File: src/rtl/data_sync_pkg.sv
`default_nettype none
`timescale 1ns/100ps
// +----------------------------------------------------------------------------+
// | Module   : data_sync_pkg                                                   |
// | Purpose  : Shared helpers for the data_sync synchronizer slice. Holds no   |
// |            types or constants; every parameter stays local to the modules. |
// | Contents : stages_ok() - legality test for the synchronizer depth.         |
// | Revision : 1.0 - initial release                                           |
// +----------------------------------------------------------------------------+
package data_sync_pkg;

    // Fewer than two flops gives no real MTBF margin. More than four adds
    // latency with no practical benefit at the clock rates this block serves.
    function automatic bit stages_ok(input int stages);
        return (stages >= 2) && (stages <= 4);
    endfunction

endpackage : data_sync_pkg
`default_nettype wire

File: src/rtl/data_sync_sync_bit.sv
`default_nettype none
`timescale 1ns/100ps
// +----------------------------------------------------------------------------+
// | Module   : sync_bit                                                        |
// | Purpose  : One-bit multi-flop synchronizer chain into the clk_i domain.    |
// | Ports    : clk_i  in  1  destination clock, rising edge                    |
// |            rst_i  in  1  synchronous active-high reset                     |
// |            d_i    in  1  asynchronous input bit                            |
// |            q_o    out 1  synchronized bit, driven by the last chain flop   |
// | Revision : 1.0 - initial release                                           |
// +----------------------------------------------------------------------------+
module sync_bit
    import data_sync_pkg::*;
#(
    parameter int   S_STAGES = 2,
    parameter logic RST_BIT  = 1'b0
) (
    input  logic clk_i,
    input  logic rst_i,
    input  logic d_i,
    output logic q_o
);

    // The whole chain carries ASYNC_REG so placement keeps the flops adjacent
    // and retiming cannot move logic between them. Bit 0 is the capture flop.
    (* ASYNC_REG = "TRUE" *) logic [S_STAGES-1:0] chain;

    always_ff @(posedge clk_i) begin
        if (rst_i) begin
            chain <= {S_STAGES{RST_BIT}};
        end else begin
            chain <= {chain[S_STAGES-2:0], d_i};
        end
    end

    assign q_o = chain[S_STAGES-1];

endmodule : sync_bit
`default_nettype wire

File: src/rtl/data_sync.sv
`default_nettype none
`timescale 1ns/100ps
// +----------------------------------------------------------------------------+
// | Module   : data_sync                                                       |
// | Purpose  : Per-bit multi-flop CDC synchronizer for a bus of independent,   |
// |            slowly changing bits, with rise/fall/change pulses generated in |
// |            the destination domain. Not a coherent bus transfer: bits may   |
// |            land one cycle apart.                                           |
// | Ports    : clk_i   in  1        destination clock, rising edge             |
// |            rst_i   in  1        synchronous active-high reset              |
// |            data_i  in  D_WIDTH  asynchronous input bus                     |
// |            data_o  out D_WIDTH  synchronized bus                           |
// |            rise_o  out D_WIDTH  1-cycle pulse on synchronized 0->1         |
// |            fall_o  out D_WIDTH  1-cycle pulse on synchronized 1->0         |
// |            chg_o   out D_WIDTH  rise_o | fall_o                            |
// | Revision : 1.0 - initial release                                           |
// +----------------------------------------------------------------------------+
module data_sync
    import data_sync_pkg::*;
#(
    parameter int                 D_WIDTH  = 8,
    parameter int                 S_STAGES = 2,
    parameter logic [D_WIDTH-1:0] RST_VAL  = '0
) (
    input  logic               clk_i,
    input  logic               rst_i,
    input  logic [D_WIDTH-1:0] data_i,
    output logic [D_WIDTH-1:0] data_o,
    output logic [D_WIDTH-1:0] rise_o,
    output logic [D_WIDTH-1:0] fall_o,
    output logic [D_WIDTH-1:0] chg_o
);

    // Reject illegal configurations at elaboration time.
    if (D_WIDTH < 1) begin : g_bad_width
        $error("data_sync: D_WIDTH must be >= 1 (got %0d)", D_WIDTH);
    end
    if (!stages_ok(S_STAGES)) begin : g_bad_stages
        $error("data_sync: S_STAGES must be in 2..4 (got %0d)", S_STAGES);
    end

    logic [D_WIDTH-1:0] sync_q;
    logic [D_WIDTH-1:0] prev;

    // One independent chain per bit; no logic is shared between bits.
    for (genvar i = 0; i < D_WIDTH; i++) begin : g_bit
        sync_bit #(
            .S_STAGES (S_STAGES),
            .RST_BIT  (RST_VAL[i])
        ) u_sync_bit (
            .clk_i (clk_i),
            .rst_i (rst_i),
            .d_i   (data_i[i]),
            .q_o   (sync_q[i])
        );
    end

    // The history register resets to the same value as the chains, so neither
    // reset entry nor reset exit produces an edge pulse.
    always_ff @(posedge clk_i) begin
        if (rst_i) begin
            prev <= RST_VAL;
        end else begin
            prev <= sync_q;
        end
    end

    assign data_o = sync_q;
    assign rise_o = sync_q & ~prev;
    assign fall_o = ~sync_q & prev;
    assign chg_o  = sync_q ^ prev;

endmodule : data_sync
`default_nettype wire

File: config.mk
export PLATFORM = ihp-sg13g2
export DESIGN_NAME = data_sync
export DESIGN_NICKNAME = d
export VERILOG_FILES = /design/src/rtl/data_sync_pkg.sv /design/src/rtl/data_sync_sync_bit.sv /design/src/rtl/data_sync.sv
export SDC_FILE = /design/constraint.sdc
export NUM_CORES = 1
export LEC_CHECK = 0
export ABC_AREA = 1
export BUFFER_PORTS_ARGS = -buffer_cell sg13g2_buf_2
export CAP_MARGIN = 20
export CORE_MARGIN = 30
export CORE_UTILIZATION = 44
export DETAILED_ROUTE_END_ITERATION = 10
export PLACE_DENSITY = 0.75
export SYNTH_ARGS = -nofsm -noshare
export SYNTH_HDL_FRONTEND = slang
export SYNTH_SLANG_ARGS = --single-unit
File: constraint.sdc
create_clock -name clk_i -period 0.8 [get_ports clk_i]
set_input_delay 0.12 -clock clk_i [delete_from_list [all_inputs] [get_ports clk_i]]
set_output_delay 0.12 -clock clk_i [all_outputs]
set_load 0.05 [all_outputs]
==> impl_metrics.yaml, run 1 <==
clock_tree:
  worstSkewPairLatency_ps: 190
  cts.htree.levels: 2
  hold_buffers: 0
  cts_buffers: 5
  clkSinkCount: 24
  clockRootBuffer: "buf_2"
  clockBufferDepth: 2
  tritoncts: "done"
  clkTransAtPathRegs_ps: 60
synth:
  ys_seq_elements: 24
  yosys-top-cells-area: "dfrbpq_1, nor2b_2, buf_16"
  ys.flop_type: "dfrbpq_1"
  yosysTopAreaCellShare_pct: 60.5
  syn_inst: 92
  ys_seq_area_share_pct: 60.5
  synth_common_cells: "dfrbpq_1, nor2b_2, nor2_1"
  synth_cell_types: 10
  synth_largest_area_cell: "dfrbpq_1"
  synth_warnings: 1
  synthMostInstantiatedCell: "dfrbpq_1"
  syn_area_um2: 1940
  syn_avg_cell_area_um2: 21.1
cells_and_area:
  multiInputGateArea_um2: 570
  nFillCells: 208
  fin_area_um2: 2830
  diodes: 0
  area_growth_syn_to_layout_pct: 45.8
  utilization_pct: 67.1
  final-seq-area_um2: 1200
  final_cells: 162
  layout-drive-gt1-share_pct: 61.1
  final_nets: 174
worst_setup_path:
  crit_path_end_kind: "output port"
  cp.required_ps: 680
  worst-setup-path-type: "flop to output port"
  reg2reg_depth: 2
  crit_fanout: 3
  worstReg2RegEnd: "prev[0]"
  cp-start-kind: "flop"
  rrSetupSlack_ps: 360
  reg2reg_from: "g_bit[0].u_sync_bit.chain[1]"
  arrival_ps: 700
sta:
  fin_skew_ps: 4.71
  rsz0062_at_grt: "true"
  finalCriticalPeriod_ps: 817
  fin_ws_ps: -17.1
  drv_fanout: 0
  setup_viol: 3
  fin_crit_sh_pct: 102
  finalHoldViolations: 0
  fmaxAchievable_mhz: 1220
  slew_headroom_pct: 93.9
  worstMarginPinSlew_ps: 153
  drv_slew: 0
worst_hold_path:
  worstHoldStart: "data_i[4]"
  hp-class: "input pin to flop"
  hold_depth: 2
  min_to: "g_bit[4].u_sync_bit.chain[0]"
power_and_ir_drop:
  p_clk_share_pct: 14.4
  swShare_pct: 18.0
  p_sw_uw: 430
  seq_power_share_pct: 70.7
  internal_power_mw: 1.96
  peakVddDrop_uv: 4850
  p_leak_nw: 113
  comb_power_share_pct: 14.9
  power_density_nw_per_um2: 843
floorplanning:
  die-width_um: 126
  start_util_pct: 46.0
  die_y_um: 126
  pin_count: 42
  nWellTaps: 0
  coreArea_um2: 4230
  die_area_um2: 16000
  rows: 17
global_routing:
  grt_start_max_net_pins: 9
  grt_pass1_vias: 663
  grt_overflow_total: 0
  antenna_found_initial: 0
  grt_usage_pct: 3.08
  grt_pass1_wl_mm: 4.90
run_status:
  status: "finished with violations"
  violations: "setup timing"
flow_run:
  cap_violations: 0
drt:
  first_iter_violations: 26
  drt-vias-per-instance: 4.15
  ant_nets: 0
  dr.pass1.iters: 4
  wire_per_inst_um: 23.2
  vias: 673
  wl_mm: 3.76
  drc_errors: 0
placed_design:
  routabilityCongestion: 0.575
  hpwlAfterDp_mm: 2.88
  post_dp_cell_area_um2: 2320
  dp.cells: 149
  port_buffers: 41
[cell usage in the layout, fill, tap and decap left out, types with 5 or more instances in the layout]
cell	instances
nor2_1	7
nor2b_2	24
buf_1	10
buf_8	22
dfrbpq_2	15
inv_1	5
dfrbpq_1	9
nor2_2	9
xor2_1	8
tiehi	24
buf_2	24
[cells by family after synthesis]
group / count (synthesis) / synth area share, %
flip-flops: 24 / 60.5
other: 1 / 0.373
AND/OR/NAND/NOR: 40 / 20.9
buffers and inverters: 19 / 12.2
XOR/XNOR: 8 / 5.98
[layout make-up]
cell class | instances | area share (%)
Sequential cell | 24 | 42.4
Timing Repair Buffer | 53 | 28.0
Multi-Input combinational cell | 48 | 20.1
Tie cell | 24 | 6.15
Inverter | 8 | 1.73
Clock buffer | 5 | 1.60
[critical path, stage by stage (launching register included)]
cell and delay (ps):
dfrbpq_2 210, inv_1 50, nor2_1 120, buf_8 130
[power by group through the flow]
stage               Clock [mW]  Sequential [mW]  Combinational, mW
floorplan                    0             1.70              0.227
global placement             0             1.70              0.269
detailed placement           0             1.70              0.273
CTS                      0.361             1.68              0.311
global route             0.397             1.69              0.376
finish                   0.344             1.69              0.356
[through the flow]
stage	power [mW]	worst slack [ps]	TNS [ps]	hold slack, ps
6_report	2.39	-17.1	-20.6	85.4
5_1_grt	2.46	-74.6	-536	57.0
4_1_cts	2.36	-9.13	-28.9	74.5
3_5_place_dp	1.98	178	0	262
3_3_place_gp	1.97	192	0	260
2_1_floorplan	1.93	109	0	218
[worst max path at each step]
stage | startpoint | end | slack, ps
after floorplan | g_bit[3].u_sync_bit.chain[1] | rise_o[3] | 110
after global placement | rst_i | prev[0] | 190
after detailed placement | rst_i | prev[0] | 180
after CTS | g_bit[7].u_sync_bit.chain[1] | chg_o[7] | -9
after global routing | g_bit[7].u_sync_bit.chain[1] | rise_o[7] | -70
final | g_bit[7].u_sync_bit.chain[1] | rise_o[7] | -20
[state kept, by name, summed over array words and instances, names as in the netlist]
register / cells
prev: 8
g_bit.u_sync_bit.chain: 16
[per-layer routing]
| layer | GRT usage, % | wire length (um) | vias to the layer above |
|---|---|---|---|
| Metal2 | 8.68 | 2480 | 275 |
| Metal5 | 0 | 0 | - |
| Metal3 | 4.15 | 1280 | 0 |
| Metal1 | - | - | 398 |
| Metal4 | 0 | 0 | 0 |
[what timing repair did]
action / CTS / global route
setup endpoints to repair: 21 / 23
gates resized for setup: 38 / 40
pin swaps: 3 / 7
setup buffers: 0 / 8
cloned: 0 / 0
Note: power is estimated with default switching activity, not from simulation.
==> run 2: changes to the inputs <==
Settings changed: HOLD_SLACK_MARGIN set to 0.12.
==> run 2 against run 1 <==
- the flow still finishes with violations (setup timing)
- combinational power rose by 7.6%
- via count is 5.1% higher
- power increased by 1.2%
- final cell count increased by 6.2%
- die area did not move
- design area up 5.4%
- routed wire length is 1.4% higher
- non-clock buffer count rose by 10
- sequential share of layout area shrank 2.2 points
- clock power barely moved
- first-iteration DRC count fell by 3.8%
- clock skew is essentially flat
- critical path type unchanged
- critical endpoint unchanged
- largest power group unchanged
==> impl_metrics.yaml, run 2 (synthesis gave the netlist of run 1 again) <==
run_status:
  status: "finished with violations"
  violations: "setup timing"
worst_setup_path:
  worst-setup-path-type: "flop to output port"
  cp.required_ps: 680
  cp-start-kind: "flop"
  arrival_ps: 700
  crit_path_top_delay_cell: "dfrbpq_2"
  crit_start: "g_bit[7].u_sync_bit.chain[1]"
  cp_top_family: "flip-flops"
  rrSetupSlack_ps: 360
  reg2reg_from: "g_bit[0].u_sync_bit.chain[1]"
  path_buf_inv: 2
  slowest_delay_ps: 210
  crit_fanout: 3
  worstPathCellList: "inv_1, nor2_1, buf_8"
  crit_path_end_kind: "output port"
cells_and_area:
  utilization_pct: 70.7
  reg_top3: "g_bit.u_sync_bit.chain: 16 flops, prev: 8 flops"
  largest-register: "g_bit.u_sync_bit.chain"
  diodes: 0
  final_nets: 184
  layout-drive-gt1-share_pct: 57.6
  fin_area_um2: 2990
  nFillCells: 192
  largest_register_ffs: 16
  area_growth_syn_to_layout_pct: 53.8
  final_cell_mix: "nor2b_2, buf_2, tiehi"
floorplanning:
  die_area_um2: 16000
  pin_count: 42
  die_y_um: 126
  coreArea_um2: 4230
  rows: 17
  die-width_um: 126
  start_util_pct: 46.0
  nWellTaps: 0
sta:
  rsz0062_at_grt: "true"
  fin_ws_ps: -17.2
  fin_crit_sh_pct: 102
  slew_headroom_pct: 93.9
  finalHoldViolations: 0
  drv_slew: 0
  fmaxAchievable_mhz: 1220
  finalCriticalPeriod_ps: 817
  drv_fanout: 0
  worstMarginPinSlew_ps: 153
  fin_skew_ps: 4.71
  setup_viol: 3
drt:
  wire_per_inst_um: 22.1
  vias: 707
  drt-vias-per-instance: 4.11
  dr.pass1.iters: 4
  drc_errors: 0
  wl_mm: 3.81
  first_iter_violations: 25
  ant_nets: 0
clock_tree:
  clockBufferDepth: 2
  clkSinkCount: 24
  clkTransAtPathRegs_ps: 60
  cts.htree.levels: 2
  cts_buffers: 5
  clockRootBuffer: "buf_2"
  worstSkewPairLatency_ps: 190
  tritoncts: "done"
worst_hold_path:
  hp-class: "flop to flop"
  worstHoldStart: "g_bit[1].u_sync_bit.chain[0]"
global_routing:
  grt_usage_pct: 3.13
  grt_pass1_wl_mm: 5.03
  grt_start_max_net_pins: 9
  antenna_found_initial: 0
  grt_overflow_total: 0
  grt_pass1_vias: 700
placed_design:
  port_buffers: 41
  post_dp_cell_area_um2: 2320
  routabilityCongestion: 0.575
  hpwlAfterDp_mm: 2.88
power_and_ir_drop:
  p_leak_nw: 108
  peakVddDrop_uv: 11000
  power_density_nw_per_um2: 809
flow_run:
  cap_violations: 0
==> run 2: cell types whose count changed in the layout (fill, tap and decap cells not counted) <==
cell           change
buf_1              +1
dlygate4sd3_1      +9
==> run 2: per-layer routing <==
metal | share of wire, % | track usage [%] | wire length, um | vias to the layer above
Metal4 | 0 | 0 | 0 | 0
Metal1 | - | - | - | 418
Metal3 | 33 | 4.15 | 1260 | 0
Metal5 | 0 | 0 | 0 | -
Metal2 | 67 | 8.92 | 2550 | 289
==> run 2: path summary, 6_finish.rpt <==
path,endpoint,cells past startpoint
setup / recovery,rise_o[7],3
hold / removal,g_bit[1].u_sync_bit.chain[1],1
setup reg to reg,prev[0],2
hold reg to reg,g_bit[1].u_sync_bit.chain[1],1
==> run 2: per-stage QoR <==
step                total power, mW  TNS [ps]  std cells  worst slack [ps]  hold WS [ps]
finish                         2.42     -20.7        172             -17.2           275
global route                   2.49      -530        172             -74.6           284
CTS                            2.38     -28.9        163             -9.13           276
detailed placement             1.98         0        149               178           262
global placement               1.97         0        149               192           260
floorplan                      1.93         0        115               109           218
==> run 2: cell type report <==
type,count,area [um2],share of cell area [%]
clock buffer,5,45.4,1.52
inverter,8,49.0,1.64
multi-input combinational,48,570,19.1
sequential,24,1200,40.3
tie,24,174,5.83
timing repair buffer,63,947,31.7
==> run 2: timing repair <==
action	in CTS	in global routing
hold buffers	9	0
pin swaps	3	7
hold endpoints to repair	12	0
setup buffers	0	9
gates resized for setup	38	40
endpoints found under the setup margin	21	23
==> run 2: where the power goes <==
part           total (mW)  internal [mW]  switching (mW)
Clock               0.344          0.125           0.219
Sequential           1.69           1.67          0.0195
Combinational       0.383          0.188           0.195
